`src/rtl/psum_drain_if.sv`:
```
// Row-in / word-out handshake bundle for psum_drain.
// The slave modport is the drain itself; master is its upstream core and downstream sink.
interface psum_drain_if #(
  parameter int col     = 8,
  parameter int bw_psum = 20,
  parameter int bw_out  = 16
);
  logic                       in_valid;
  logic [col*bw_psum-1:0]     in_row;
  logic                       in_ready;
  logic                       out_valid;
  logic [bw_out-1:0]          out_data;
  logic [$clog2(col)-1:0]     out_col;
  logic                       out_last;
  logic                       out_ready;

  modport master (
    output in_valid, in_row, out_ready,
    input  in_ready, out_valid, out_data, out_col, out_last
  );

  modport slave (
    input  in_valid, in_row, out_ready,
    output in_ready, out_valid, out_data, out_col, out_last
  );
endinterface

```
`src/rtl/psum_drain.sv`:
```
// Row FIFO that serializes col-wide psum rows into one converted word per cycle.
// Define PSUM_DRAIN_SAT_EN for signed saturation; otherwise words are truncated.
module psum_drain #(
  parameter int col     = 8,
  parameter int bw_psum = 20,
  parameter int bw_out  = 16,
  parameter int depth   = 4
) (
  input  logic                    clk,
  input  logic                    reset,
  psum_drain_if.slave             bus,
  output logic [$clog2(depth):0]  rows_pending,
  output logic                    overflow,
  input  logic                    clr_ovf
);
  localparam int CIW = $clog2(col);
  localparam int PW  = $clog2(depth);
  localparam int CW  = PW + 1;

  localparam logic [CIW-1:0] LAST_COL = CIW'(col - 1);
  localparam logic [CW-1:0]  FULL     = CW'(depth);

  localparam logic [0:0] ST_EMPTY  = 1'b0;
  localparam logic [0:0] ST_STREAM = 1'b1;

  logic [col*bw_psum-1:0] r_mem [depth];
  logic [PW-1:0]          r_wr_ptr;
  logic [PW-1:0]          r_rd_ptr;
  logic [CW-1:0]          r_count;
  logic [CIW-1:0]         r_col_idx;
  logic                   r_ovf;
  logic [0:0]             r_state;

  logic                   w_in_ready;
  logic                   w_out_valid;
  logic                   w_push;
  logic                   w_drop;
  logic                   w_hs;
  logic                   w_pop;
  logic [CW-1:0]          w_count_next;
  logic [col*bw_psum-1:0] w_head;
  logic signed [bw_psum-1:0] w_cols [col];
  logic signed [bw_psum-1:0] w_psum;
  logic [bw_out-1:0]      w_conv;

  // Full-check uses only the stored count so in_ready never depends on out_ready.
  assign w_in_ready  = (r_count != FULL);
  assign w_out_valid = (r_state == ST_STREAM);
  assign w_push      = bus.in_valid & w_in_ready;
  assign w_drop      = bus.in_valid & ~w_in_ready;
  assign w_hs        = w_out_valid & bus.out_ready;
  assign w_pop       = w_hs & (r_col_idx == LAST_COL);

  always_comb begin
    w_count_next = r_count;
    case ({w_push, w_pop})
      2'b10:   w_count_next = r_count + 1'b1;
      2'b01:   w_count_next = r_count - 1'b1;
      default: w_count_next = r_count;
    endcase
  end

  always_ff @(posedge clk) begin
    if (w_push) begin
      r_mem[r_wr_ptr] <= bus.in_row;
    end
  end

  always_ff @(posedge clk or negedge reset) begin
    if (!reset) begin
      r_wr_ptr  <= '0;
      r_rd_ptr  <= '0;
      r_count   <= '0;
      r_col_idx <= '0;
      r_ovf     <= 1'b0;
      r_state   <= ST_EMPTY;
    end else begin
      r_count <= w_count_next;
      r_state <= (w_count_next != '0) ? ST_STREAM : ST_EMPTY;
      if (w_push) begin
        r_wr_ptr <= r_wr_ptr + 1'b1;
      end
      if (w_hs) begin
        r_col_idx <= r_col_idx + 1'b1;
      end
      if (w_pop) begin
        r_rd_ptr <= r_rd_ptr + 1'b1;
      end
      if (w_drop) begin
        r_ovf <= 1'b1;
      end else if (clr_ovf) begin
        r_ovf <= 1'b0;
      end
    end
  end

  assign w_head = r_mem[r_rd_ptr];

  for (genvar k = 0; k < col; k++) begin : g_cols
    assign w_cols[k] = w_head[k*bw_psum +: bw_psum];
  end

  assign w_psum = w_cols[r_col_idx];

`ifdef PSUM_DRAIN_SAT_EN
  localparam logic signed [bw_psum-1:0] SAT_MAX =
    {{(bw_psum-bw_out+1){1'b0}}, {(bw_out-1){1'b1}}};
  localparam logic signed [bw_psum-1:0] SAT_MIN =
    {{(bw_psum-bw_out+1){1'b1}}, {(bw_out-1){1'b0}}};

  always_comb begin
    w_conv = w_psum[bw_out-1:0];
    if (w_psum > SAT_MAX) begin
      w_conv = SAT_MAX[bw_out-1:0];
    end else if (w_psum < SAT_MIN) begin
      w_conv = SAT_MIN[bw_out-1:0];
    end
  end
`else
  assign w_conv = w_psum[bw_out-1:0];

  if (bw_psum > bw_out) begin : g_trunc
    logic w_unused_hi;
    assign w_unused_hi = ^w_psum[bw_psum-1:bw_out];
  end
`endif

  // Word outputs are forced to zero when idle so stale FIFO contents never leak out.
  assign bus.in_ready  = w_in_ready;
  assign bus.out_valid = w_out_valid;
  assign bus.out_data  = w_out_valid ? w_conv : '0;
  assign bus.out_col   = r_col_idx;
  assign bus.out_last  = w_out_valid & (r_col_idx == LAST_COL);
  assign rows_pending  = r_count;
  assign overflow      = r_ovf;
endmodule

```
`src/flat_wrapper.sv`:
```
// flat-port wrapper written by rule: the top's interface ports become plain ports
module psum_drain_flat 
#(
  parameter int col     = 8,
  parameter int bw_psum = 20,
  parameter int bw_out  = 16,
  parameter int depth   = 4
)
  (clk, reset, rows_pending, overflow, clr_ovf, bus_in_valid, bus_in_row, bus_out_ready, bus_in_ready, bus_out_valid, bus_out_data, bus_out_col, bus_out_last);
  psum_drain_if #(.col(col), .bw_psum(bw_psum), .bw_out(bw_out)) bus_i ();
  input  logic clk;
  input  logic reset;
  output logic [$clog2(depth):0] rows_pending;
  output logic overflow;
  input  logic clr_ovf;
  input wire logic [$bits(bus_i.in_valid)-1:0] bus_in_valid;
  input wire logic [$bits(bus_i.in_row)-1:0] bus_in_row;
  input wire logic [$bits(bus_i.out_ready)-1:0] bus_out_ready;
  output wire logic [$bits(bus_i.in_ready)-1:0] bus_in_ready;
  output wire logic [$bits(bus_i.out_valid)-1:0] bus_out_valid;
  output wire logic [$bits(bus_i.out_data)-1:0] bus_out_data;
  output wire logic [$bits(bus_i.out_col)-1:0] bus_out_col;
  output wire logic [$bits(bus_i.out_last)-1:0] bus_out_last;
  assign bus_i.in_valid = bus_in_valid;
  assign bus_i.in_row = bus_in_row;
  assign bus_i.out_ready = bus_out_ready;
  assign bus_in_ready = bus_i.in_ready;
  assign bus_out_valid = bus_i.out_valid;
  assign bus_out_data = bus_i.out_data;
  assign bus_out_col = bus_i.out_col;
  assign bus_out_last = bus_i.out_last;
  psum_drain #(.col(col), .bw_psum(bw_psum), .bw_out(bw_out), .depth(depth)) u_core (.clk(clk), .reset(reset), .bus(bus_i), .rows_pending(rows_pending), .overflow(overflow), .clr_ovf(clr_ovf));
endmodule
```
`config.mk`:
```
export PLATFORM = ihp-sg13g2
export DESIGN_NAME = psum_drain_flat
export DESIGN_NICKNAME = d
export VERILOG_FILES = /design/src/rtl/psum_drain_if.sv /design/src/rtl/psum_drain.sv /design/src/flat_wrapper.sv
export SDC_FILE = /design/constraint.sdc
export NUM_CORES = 1
export LEC_CHECK = 0
export ABC_AREA = 1
export BUFFER_PORTS_ARGS = -buffer_cell sg13g2_buf_2
export CAP_MARGIN = 20
export CORE_MARGIN = 20
export CORE_UTILIZATION = 40
export CTS_CLUSTER_DIAMETER = 200
export DETAILED_ROUTE_END_ITERATION = 6
export PLACE_DENSITY = 0.66
export SYNTH_ARGS = -nofsm -noshare
export SYNTH_HDL_FRONTEND = slang
export SYNTH_SLANG_ARGS = --single-unit
```
`constraint.sdc`:
```
create_clock -name clk -period 2 [get_ports clk]
set_input_delay 0.2 -clock clk [delete_from_list [all_inputs] [get_ports clk]]
set_output_delay 0.2 -clock clk [all_outputs]
set_load 0.02 [all_outputs]
```
==> summary.md, run 1 <==
| Metric | Value |
|---|---|
| Outcome | finished with violations |
| Clk_skew | between 0.008 and 0.009 ns |
| IO Port Bufs | 158 |
| Vert. Die Dim | between 300 and 400 microns |
| Area Overhead vs Synth | 22.6% |
| Commonest non-fill, non-tap cell in the layout | nand2_1 |
| Largest family of logic cells by synthesized area | simple AND/OR/NAND/NOR gates |
| Clock buffer depth | 3 |
| Worst path max stage delay | approximately 0.27 ns |
| Vias/cell | around 5.4 |
| WS Path Type | reg2out |
| Xor and xnor fraction of the mapped netlist area | 0.178% |
| Syn Inst Count | roughly 3100 |
| Min-Delay Path Class | in2async |
| CTS tree | done |
| Core Area | around 120000 sq um |
| Avg Synthesized Cell Area | ~16 sq um |
| Congestion Overflow GR | 0 |
| Failing checks | max-fanout violations |
| Ports | between 150 and 200 |
| Detail Placement HPWL | slightly above 80000 microns |
| Multiplexer share of the synthesized area | 0% |
| Place WS | 0.0965 ns |
| Simple-Gate Fraction of Synth Area | between 20% and 30% |
| Final WL | 105000 microns |
| P per Cell Area | 828 nW/um^2 |
| ANT nets after route | 0 |
| Compound-Gate Fraction of Synth Area | 11.9% |
| # setup viols final | 0 |
| Area of the die | 152000 sq um |
| Total track usage | 8.69% |
| GPL Wtd Cong | between 0.5 and 0.6 |
| Final hold violations | 0 |
| Crit Path Max Fanout | 8 |
| VDD IR max | 50700 uV |
| Yosys reg bits | 524 |
| Clock Sinks | approximately 520 |
| Most frequent cells in the layout | nand2_1 (805), o21ai_1 (537), dfrbpq_1 (521) |
| CP startpoint kind | flop |
| Fill cells | between 6000 and 7000 |
| # diodes | 0 |
| Dpl cell area | approximately 53000 sq um |
| WL/cell | about 26 microns |
| Worst path slowest cell | dfrbpq_2 |
| Worst skew pair latency | roughly 0.34 ns |
| N_taps | 0 |
| YS warnings | 1 |
| Largest net degree at the start of global routing | 17 |
| Fin crit share | a little over nine tenths |
| Row count | between 90 and 100 |
| RSZ-0062 raised after global routing | true |
| Final worst slack | between 0.06 and 0.07 ns |
| Worst Tran Pin Value | about 0.33 ns |
| Leak | 4140 nW |
| Design Area, Final | ~60000 sq um |
| Min Tclk post-route | between 1.5 and 2 ns |
| Initial drt markers | between 900 and 1000 |
| CP cell instances | buf_16, buf_16, buf_16, buf_8, a21oi_2, o21ai_1, nand3_1, nor2b_2, nand2_1, nor2b_2, buf_8 |
| Worst-path clk slew | 0.02 ns |
| Pins over their fanout limit | 1 |
| Post-Syn Area | roughly 49000 sq um |
| Die width | 390 microns |
| Num CTS Buffers | between 80 and 90 |
| Synth cell types | 24 |
| Starting density of the core | between 40% and 50% |
| Seq/Total Area, Yosys | 52.5% |
| Final net count | 4239 |
| Fin. max-slew vios | 0 |
| Via Count | about 22000 |
| DRC violations left | 0 |
| Top cell by count, worst path | buf_16 |
| Worst setup EP type | output pin |
| Max_cap viols | 0 |
| Crit path DAT | about 1.7 ns |
| Relative slew slack | 86.9% |
| Share of cells above drive strength 1 | around 14% |
| H-Tree Depth | 4 |
| TritonRoute pass-1 iters | 5 |
| CP required | 1.80 ns |
| First-pass GRT wire length | approximately 150000 microns |
| Initial antenna violation count | 0 |
| CTS Root Cell | buf_16 |
| FMAX | 0.516 GHz |
| Vias in the first global route | around 22000 |
-- power by group --
part           switching (mW)  internal, mW
registers                1.61          20.8
clock network            3.38          7.04
logic                    9.29          7.50
-- state kept, by name, indices dropped and copies added (netlist names) --
register	count
u_core.bus.out_col	3
u_core.r_wr_ptr	2
u_core.r_mem	512
u_core.r_rd_ptr	2
u_core.bus.out_valid	1
u_core.overflow	1
u_core.rows_pending	3
-- routing by layer --
layer / global-route usage, % / wire length [microns] / up-vias
Metal1: - / - / 11800
Metal2: 20.0 / 53500 / 9842
Metal3: 15.2 / 49000 / 309
Metal4: 0.0384 / 2130 / 2
Metal5: 0 / 32 / -
-- cells in the mapped netlist --
library cell | count | area [sq um]
tiehi | 1 | 7.26
buf_8 | 111 | 2620
nor2b_1 | 36 | 327
nand2b_1 | 203 | 1840
inv_2 | 3 | 21.8
xnor2_1 | 5 | 72.6
nor2_2 | 2 | 21.8
dfrbpq_1 | 524 | 25700
xor2_1 | 1 | 14.5
nand2_1 | 879 | 6380
nand2_2 | 7 | 76.2
buf_2 | 60 | 544
a21oi_1 | 104 | 943
inv_1 | 228 | 1240
and3_1 | 1 | 12.7
nor2_1 | 150 | 1090
buf_16 | 5 | 227
inv_4 | 1 | 10.9
o21ai_1 | 537 | 4870
buf_4 | 30 | 435
nand3_1 | 177 | 1610
nand3b_1 | 55 | 699
buf_1 | 17 | 123
nor3_2 | 1 | 16.3
-- worst max-delay path, delay by kind of cell (launching register included) --
kind	cells	cell delay (ns)
compound gates	2	0.08
buf+inv	5	0.49
flops	1	0.27
simple gates	4	0.56
-- kinds of logic after synthesis --
| kind of cell | count (synthesis) |
|---|---|
| flip-flops | 524 |
| AO/OA/AOI/OAI | 641 |
| AND/OR/NAND/NOR | 1511 |
| other | 1 |
| XOR/XNOR | 6 |
| buffers and inverters | 455 |
-- cell type report --
class	count	area [sq um]	share of cell area, %
Sequential cell	524	25700	42.8
Multi-Input combinational cell	2158	18600	31.0
Tie cell	512	3720	6.20
Timing Repair Buffer	563	6240	10.4
Inverter	232	1290	2.16
Clock inverter	1	10.9	0.0182
Clock buffer	97	4400	7.34
-- timing repair --
item                                    CTS  global route
hold buffers                              1             1
pin swaps                                 7            61
gates resized for setup                 108           274
endpoints found under the setup margin   16            16
setup buffers                             0            11
endpoints found under the hold margin     1             1
-- path summary, 6_finish.rpt --
| kind | from | end | slack, ns | depth (start not counted) |
|---|---|---|---|---|
| worst max-delay path | u_core.r_rd_ptr[0] | bus_out_data[13] | 0.06 | 11 |
| worst min-delay path | reset | u_core.rows_pending[0] | 0.07 | 1 |
| min in group clk | bus_in_row[55] | u_core.r_mem[3][55] | 0.10 | 3 |
| worst min register to register | u_core.r_mem[0][7] | u_core.r_mem[0][7] | 0.28 | 2 |
| max in group asynchronous | reset | u_core.bus.out_col[2] | 1.54 | 2 |
| worst max register to register | u_core.rows_pending[0] | u_core.r_mem[2][124] | 0.34 | 10 |
-- metrics by stage --
step                      utilization [%]  hold slack [ns]  total power [mW]  TNS (ns)  cells
after CTS                            48.4         0.000285              47.6    -0.129   4076
after detailed placement             44.4            0.278              36.5         0   3977
after global routing                 49.9          0.00101              52.2    -0.357   4087
final                                49.9           0.0662              49.6         0   4087
after global placement               44.4            0.275              36.1         0   3977
after floorplan                         -            0.265              32.6         0   3649
Power figures use the tool's default switching activity.
==> run 2, diff against run 1 <==
--- a/config.mk
+++ b/config.mk
@@ -12,7 +12,7 @@
 export CORE_UTILIZATION = 40
 export CTS_CLUSTER_DIAMETER = 200
 export DETAILED_ROUTE_END_ITERATION = 6
-export PLACE_DENSITY = 0.66
+export PLACE_DENSITY = 0.69
 export SYNTH_ARGS = -nofsm -noshare
 export SYNTH_HDL_FRONTEND = slang
 export SYNTH_SLANG_ARGS = --single-unit
==> summary.md, run 2 (same netlist as run 1, synthesis figures left out) <==
| Metric | Value |
|---|---|
| Outcome | finished with violations |
| Failing checks | max-fanout violations |
| Max reg flops | 512 (unchanged) |
| Crit path DAT | 1.68 ns (-0.06 ns) |
| Hold EP | u_core.r_mem[2][110] |
| Vert. Die Dim | 390 microns (unchanged) |
| Row count | 91 (unchanged) |
| H-Tree Depth | 4 (unchanged) |
| Commonest non-fill, non-tap cell in the layout | nand2_1 |
| Vias/cell | 5.40 (+0.40%) |
| Multi-input logic area | 18400 sq um (-0.97%) |
| Worst-path clk slew | 0.02 ns (about the same) |
| TritonRoute pass-1 iters | 4 (-1) |
| Leak | 4140 nW (+0.11%) |
| Relative slew slack | 87.0% (+0.13 points) |
| Clock buffer depth | 3 (unchanged) |
| Reg2reg path depth | 9 (-1) |
| Initial antenna violation count | 0 (unchanged) |
| Num CTS Buffers | 83 (unchanged) |
| VDD IR max | 33400 uV (-34%) |
| Final WL | 104000 microns (-0.76%) |
| Crit Path Max Fanout | 8 (unchanged) |
| First-pass GRT wire length | 154000 microns (-0.20%) |
| Total track usage | 8.64% (-0.054 points) |
| CTS tree | done |
| Storage cell area | 25700 sq um (unchanged) |
| Most frequent cells in the layout | nand2_1 (842), o21ai_1 (537), dfrbpq_1 (521) |
| # setup viols final | 0 (unchanged) |
| Hold Crit Depth | 3 |
| Congestion Overflow GR | 0 (unchanged) |
| Starting density of the core | 40.7% (unchanged) |
| Largest net degree at the start of global routing | 17 (unchanged) |
| Max_cap viols | 0 (unchanged) |
| Worst setup EP type | output pin |
| CP startpoint kind | flop |
| Reg power frac | 45.8% (+0.6 points) |
| IO Port Bufs | 158 (unchanged) |
| P per Cell Area | 823 nW/um^2 (-0.59%) |
| Clk pwr share | 21.3% (+0.3 points) |
| Min-Delay Path Class | in2reg |
| Final hold violations | 0 (unchanged) |
| Hold Crit Start | bus_in_row[110] |
| Die width | 390 microns (unchanged) |
| Switching pwr | 14.0 mW (-1.9%) |
| Clock Sinks | 524 (unchanged) |
| R2R Path Start | u_core.rows_pending[1] |
| Final worst slack | 0.119 ns (+0.0562 ns) |
| Ports | 191 (unchanged) |
| Comb power frac | 32.8% (-1.0 points) |
| # diodes | 0 (unchanged) |
| FMAX | 0.532 GHz (+3.0%) |
| RR Endpoint | u_core.r_mem[0][4] |
| ANT nets after route | 0 (unchanged) |
| WL/cell | 25.4 microns (-0.79%) |
| Core Area | 120000 sq um (unchanged) |
| Share of cells above drive strength 1 | 13.3% (-0.96 points) |
| Fin. max-slew vios | 0 (unchanged) |
| Design Area, Final | 59300 sq um (-1.0%) |
| Fin crit share | 94.1% (-2.8 points) |
| GPL Wtd Cong | 0.511 (-0.97%) |
| Pins over their fanout limit | 1 (unchanged) |
| CTS Root Cell | buf_16 |
| Via Count | 22100 (+0.42%) |
| Int Power | 34.8 mW (-1.5%) |
| Switching portion of total power | 28.7% (-0.074 points) |
| Final net count | 4240 (+0.024%) |
| CP required | 1.80 ns (about the same) |
| Fill cells | 7058 (+1.7%) |
| Initial drt markers | 1065 (+6.6%) |
| Most flops, register | u_core.r_mem |
| Area of the die | 152000 sq um (unchanged) |
| N_taps | 0 (unchanged) |
| Dpl cell area | 53500 sq um (+0.37%) |
| Worst Tran Pin Value | 0.326 ns (-0.00331 ns) |
| Clk_skew | 0.0103 ns (+0.00199 ns) |
| WS Path Type | reg2out |
| DRC violations left | 0 (unchanged) |
| Vias in the first global route | 21900 (-1.8%) |
| Min Tclk post-route | 1.88 ns (-0.0562 ns) |
| Worst skew pair latency | 0.34 ns (about the same) |
| RSZ-0062 raised after global routing | true |
| Detail Placement HPWL | 80700 microns (+0.32%) |
| Area Overhead vs Synth | 21.4% |
| Setup slack, reg-to-reg | 0.34 ns (about the same) |
| Place WS | 0.104 ns (+0.00783 ns) |
==> run 2: cell count changes in the layout (fill, tap and decap cells not counted), moves of 5 or more <==
cell     delta
nand2_2    -37
nand2_1    +37
nor2b_1     +5
nor2_2      -6
nor2b_2     -5
buf_2      +15
buf_4      +15
nor2_1      +6
buf_16     -12
buf_8       -7
buf_1      -11
==> run 2: metrics by stage <==
stage	instances	setup TNS (ns)	hold slack, ns	power [mW]	util (%)
6_report	4088	0	0.102	48.8	49.4
3_5_place_dp	3987	0	0.278	36.6	44.6
4_1_cts	4087	0	0.00701	47.6	48.6
3_3_place_gp	3987	0	0.275	36.2	44.6
2_1_floorplan	3649	0	0.265	32.6	-
5_1_grt	4088	-0.163	0.0224	51.4	49.4
==> run 2: what timing repair did <==
item	in CTS	in global routing
hold buffers	2	1
resized for setup	92	185
setup buffers	0	0
endpoints found under the hold margin	1	2
pin swaps	0	22
setup endpoints to repair	16	16
==> run 2: area by class of cell <==
class | count | share of cell area, %
flip-flops and latches | 524 | 43.3
clock inverters | 1 | 0.0184
repair buffers | 564 | 9.82
inverters | 232 | 2.16
multi-input cells | 2158 | 31.0
tie cells | 512 | 6.26
clock buffers | 97 | 7.42
==> run 2: worst max-delay path: stages (launching register included) <==
cell	delay, ns
dfrbpq_2	0.22
inv_2	0.07
buf_8	0.10
buf_2	0.11
buf_4	0.11
nand2b_1	0.05
nand3_1	0.11
a21oi_2	0.09
nor2_2	0.08
nand2_2	0.05
nand2_1	0.05
nor2b_1	0.07
buf_2	0.13
buf_8	0.09
==> run 2: worst max-delay path by stage <==
stage / from / end / slack (ns) / depth (start not counted)
after floorplan: u_core.r_rd_ptr[0] / bus_out_data[11] / 0.76 / 11
after global placement: u_core.r_rd_ptr[1] / bus_out_data[13] / 0.10 / 11
after detailed placement: u_core.r_rd_ptr[1] / bus_out_data[13] / 0.10 / 11
after CTS: u_core.bus.out_col[0] / bus_out_data[8] / 0.002 / 10
after global routing: u_core.r_rd_ptr[0] / bus_out_data[8] / -0.05 / 14
final: u_core.r_rd_ptr[0] / bus_out_data[12] / 0.12 / 13
==> run 2: power groups by stage <==
stage                     combinational, mW  sequential (mW)  clock [mW]
after floorplan                        10.7             22.0           0
after global placement                 13.8             22.4           0
after detailed placement               14.1             22.5           0
after CTS                              14.7             22.4        10.5
after global routing                   17.8             22.7        10.9
final                                  16.0             22.4        10.4
==> run 2: layer usage <==
metal   vias to the layer above  share of wire [%]  wire (microns)  global-route usage, %
Metal5                        -                  0               0                      0
Metal4                        0                2.5            2640                      0
Metal3                      390                 46           47300                   14.4
Metal2                     9855                 52           53800                   20.7
Metal1                    11800                  -               -                      -
==> run 3, diff against run 2 <==
--- a/config.mk
+++ b/config.mk
@@ -12,7 +12,7 @@
 export CORE_UTILIZATION = 40
 export CTS_CLUSTER_DIAMETER = 200
 export DETAILED_ROUTE_END_ITERATION = 6
-export PLACE_DENSITY = 0.69
+export PLACE_DENSITY_LB_ADDON = 0.12
 export SYNTH_ARGS = -nofsm -noshare
 export SYNTH_HDL_FRONTEND = slang
 export SYNTH_SLANG_ARGS = --single-unit
==> summary.md, run 3 (same netlist as run 1, synthesis figures left out) <==
| Metric | Value |
|---|---|
| Pins over their fanout limit | 1 (unchanged) |
| CTS tree | done |
| Final non-filler cell total | 4088 (unchanged) |
| ANT nets after route | 0 (unchanged) |
| Num CTS Buffers | 83 (unchanged) |
| Outcome | finished with violations |
| Fin Setup TNS | 0 ns (unchanged) |
| Ports | 191 (unchanged) |
| Via Count | 21700 (-1.7%) |
| Die width | 390 microns (unchanged) |
| CP required | 1.80 ns (about the same) |
| Place WS | 0.0928 ns (-0.0115 ns) |
| Switching portion of total power | 28.8% (+0.095 points) |
| Final worst slack | 0.124 ns (+0.00526 ns) |
| DRC violations left | 0 (unchanged) |
| Fin crit share | 93.8% (-0.26 points) |
| Relative slew slack | 86.2% (-0.77 points) |
| Initial antenna violation count | 0 (unchanged) |
| Worst Tran Pin Value | 0.346 ns (+0.0193 ns) |
| Initial drt markers | 845 (-21%) |
| Area Overhead vs Synth | 23.0% |
| Reg2reg path depth | 10 (+1) |
| Hold Crit Depth | 3 (unchanged) |
| Most frequent cells in the layout | nand2_1 (815), o21ai_1 (537), dfrbpq_1 (520) |
| Final WL | 108000 microns (+3.7%) |
| Most flops, register | u_core.r_mem |
| Top cell by count, worst path | buf_16 |
| Clk_skew | 0.0103 ns (-0.0000431 ns) |
| Detail Placement HPWL | 83800 microns (+3.8%) |
| RSZ-0062 raised after global routing | true |
| Final hold violations | 0 (unchanged) |
| Worst setup EP type | output pin |
| Dpl cell area | 53600 sq um (+0.24%) |
| # setup viols final | 0 (unchanged) |
| TritonRoute pass-1 iters | 5 (+1) |
| Setup slack, reg-to-reg | 0.27 ns (-0.07 ns) |
| Min Tclk post-route | 1.88 ns (-0.00526 ns) |
| Worst hold margin | 0.0939 ns (-0.00786 ns) |
| Starting density of the core | 40.7% (unchanged) |
| Clk pwr share | 21.1% (-0.2 points) |
| VDD IR max | 22300 uV (-33%) |
| FMAX | 0.533 GHz (+0.28%) |
| Congestion Overflow GR | 0 (unchanged) |
| First-pass GRT wire length | 160000 microns (+3.7%) |
| Core Area | 120000 sq um (unchanged) |
| N_taps | 0 (unchanged) |
| Worst-path clk slew | 0.03 ns (about the same) |
| IO Port Bufs | 158 (unchanged) |
| Final net count | 4240 (unchanged) |
| Leak | 4100 nW (-1.1%) |
| Reg power frac | 45.0% (-0.8 points) |
| Crit Path Max Fanout | 8 (unchanged) |
| Comb power frac | 33.9% (+1.1 points) |
| WS Path Type | reg2out |
| Min-Delay Path Class | in2reg |
| Total power | 49.7 mW (+1.8%) |
| Commonest non-fill, non-tap cell in the layout | nand2_1 |
| Clock buffer depth | 3 (unchanged) |
| Max_cap viols | 0 (unchanged) |
| Worst path slowest cell | dfrbpq_2 |
| Failing checks | max-fanout violations |
| GPL Wtd Cong | 0.504 (-1.5%) |
| Largest net degree at the start of global routing | 17 (unchanged) |
| Crit path DAT | 1.68 ns (about the same) |
| CTS Root Cell | buf_16 |
| Design Area, Final | 60100 sq um (+1.4%) |
| P per Cell Area | 827 nW/um^2 (+0.46%) |
| Fin. max-slew vios | 0 (unchanged) |
| Vias/cell | 5.31 (-1.7%) |
| Final Core Density | 50.1% (+0.68 points) |
| H-Tree Depth | 4 (unchanged) |
| Row count | 91 (unchanged) |
| CP cell instances | buf_16, buf_16, buf_16, buf_16, buf_16, nor2_1, nand3b_1, a21oi_2, nor2_2, nand2_2, nand2_2, nor2b_2, buf_8 |
| CP startpoint kind | flop |
| Clock Sinks | 524 (unchanged) |
| Vias in the first global route | 22400 (+2.2%) |
| # diodes | 0 (unchanged) |
| Share of cells above drive strength 1 | 15.1% (+1.8 points) |
| Placed cells | 3981 (-0.15%) |
| Total track usage | 9.10% (+0.46 points) |
| Vert. Die Dim | 390 microns (unchanged) |
| WL/cell | 26.3 microns (+3.7%) |
| Switching pwr | 14.3 mW (+2.2%) |
| Int Power | 35.4 mW (+1.7%) |
| Area of the die | 152000 sq um (unchanged) |
| Worst path max stage delay | 0.27 ns (+0.05 ns) |
| Max reg flops | 512 (unchanged) |
| Worst skew pair latency | 0.34 ns (about the same) |
run 3: changes by cell type in the layout (fill, tap and decap cells not counted), moves of 11 or more:
cell / change
buf_8: +17
nand2_1: -27
nor2_2: +11
nor2_1: -11
buf_1: -27
nand2_2: +27
run 3: what timing repair did:
action / CTS / global route
endpoints found under the hold margin: 3 / 0
pin swaps: 5 / 50
hold buffers: 3 / 0
setup buffers: 3 / 5
endpoints found under the setup margin: 16 / 16
gates resized for setup: 134 / 225
run 3: power groups by stage:
| stage | logic (mW) | clock network (mW) | registers [mW] |
|---|---|---|---|
| floorplan | 10.7 | 0 | 22.0 |
| global placement | 14.3 | 0 | 22.4 |
| detailed placement | 14.4 | 0 | 22.5 |
| CTS | 15.3 | 10.6 | 22.4 |
| global route | 18.8 | 11.0 | 22.7 |
| finish | 16.8 | 10.5 | 22.4 |
run 3: final timing paths:
check	from	to
max in group asynchronous	reset	u_core.bus.out_col[0]
worst min-delay path	bus_in_row[68]	u_core.r_mem[1][68]
worst min register to register	u_core.r_mem[0][146]	u_core.r_mem[0][146]
min in group asynchronous	reset	u_core.rows_pending[2]
worst max-delay path	u_core.r_rd_ptr[0]	bus_out_data[11]
worst max register to register	u_core.rows_pending[0]	u_core.r_mem[0][127]
run 3: critical path, delay by kind of cell, from the launching register on:
family                 cells  cell delay (ns)
buffers and inverters      6             0.53
and+or+nand+nor            6             0.42
DFF                        1             0.27
AOI/OAI and AO/OA          1             0.11
run 3: cell type report:
| cell class | instances | area, sq um |
|---|---|---|
| clock buffer | 97 | 4400 |
| multi-input combinational | 2158 | 18600 |
| sequential | 524 | 25700 |
| tie | 512 | 3720 |
| timing repair buffer | 564 | 6460 |
| fill | 7109 | 59900 |
| clock inverter | 1 | 10.9 |
| inverter | 232 | 1280 |
run 3: routing by layer:
layer,vias up,wire (microns),track usage [%]
Metal3,186,50600,15.8
Metal4,0,1300,0
Metal5,-,0,0
Metal2,9677,55800,21.0
Metal1,11800,-,-
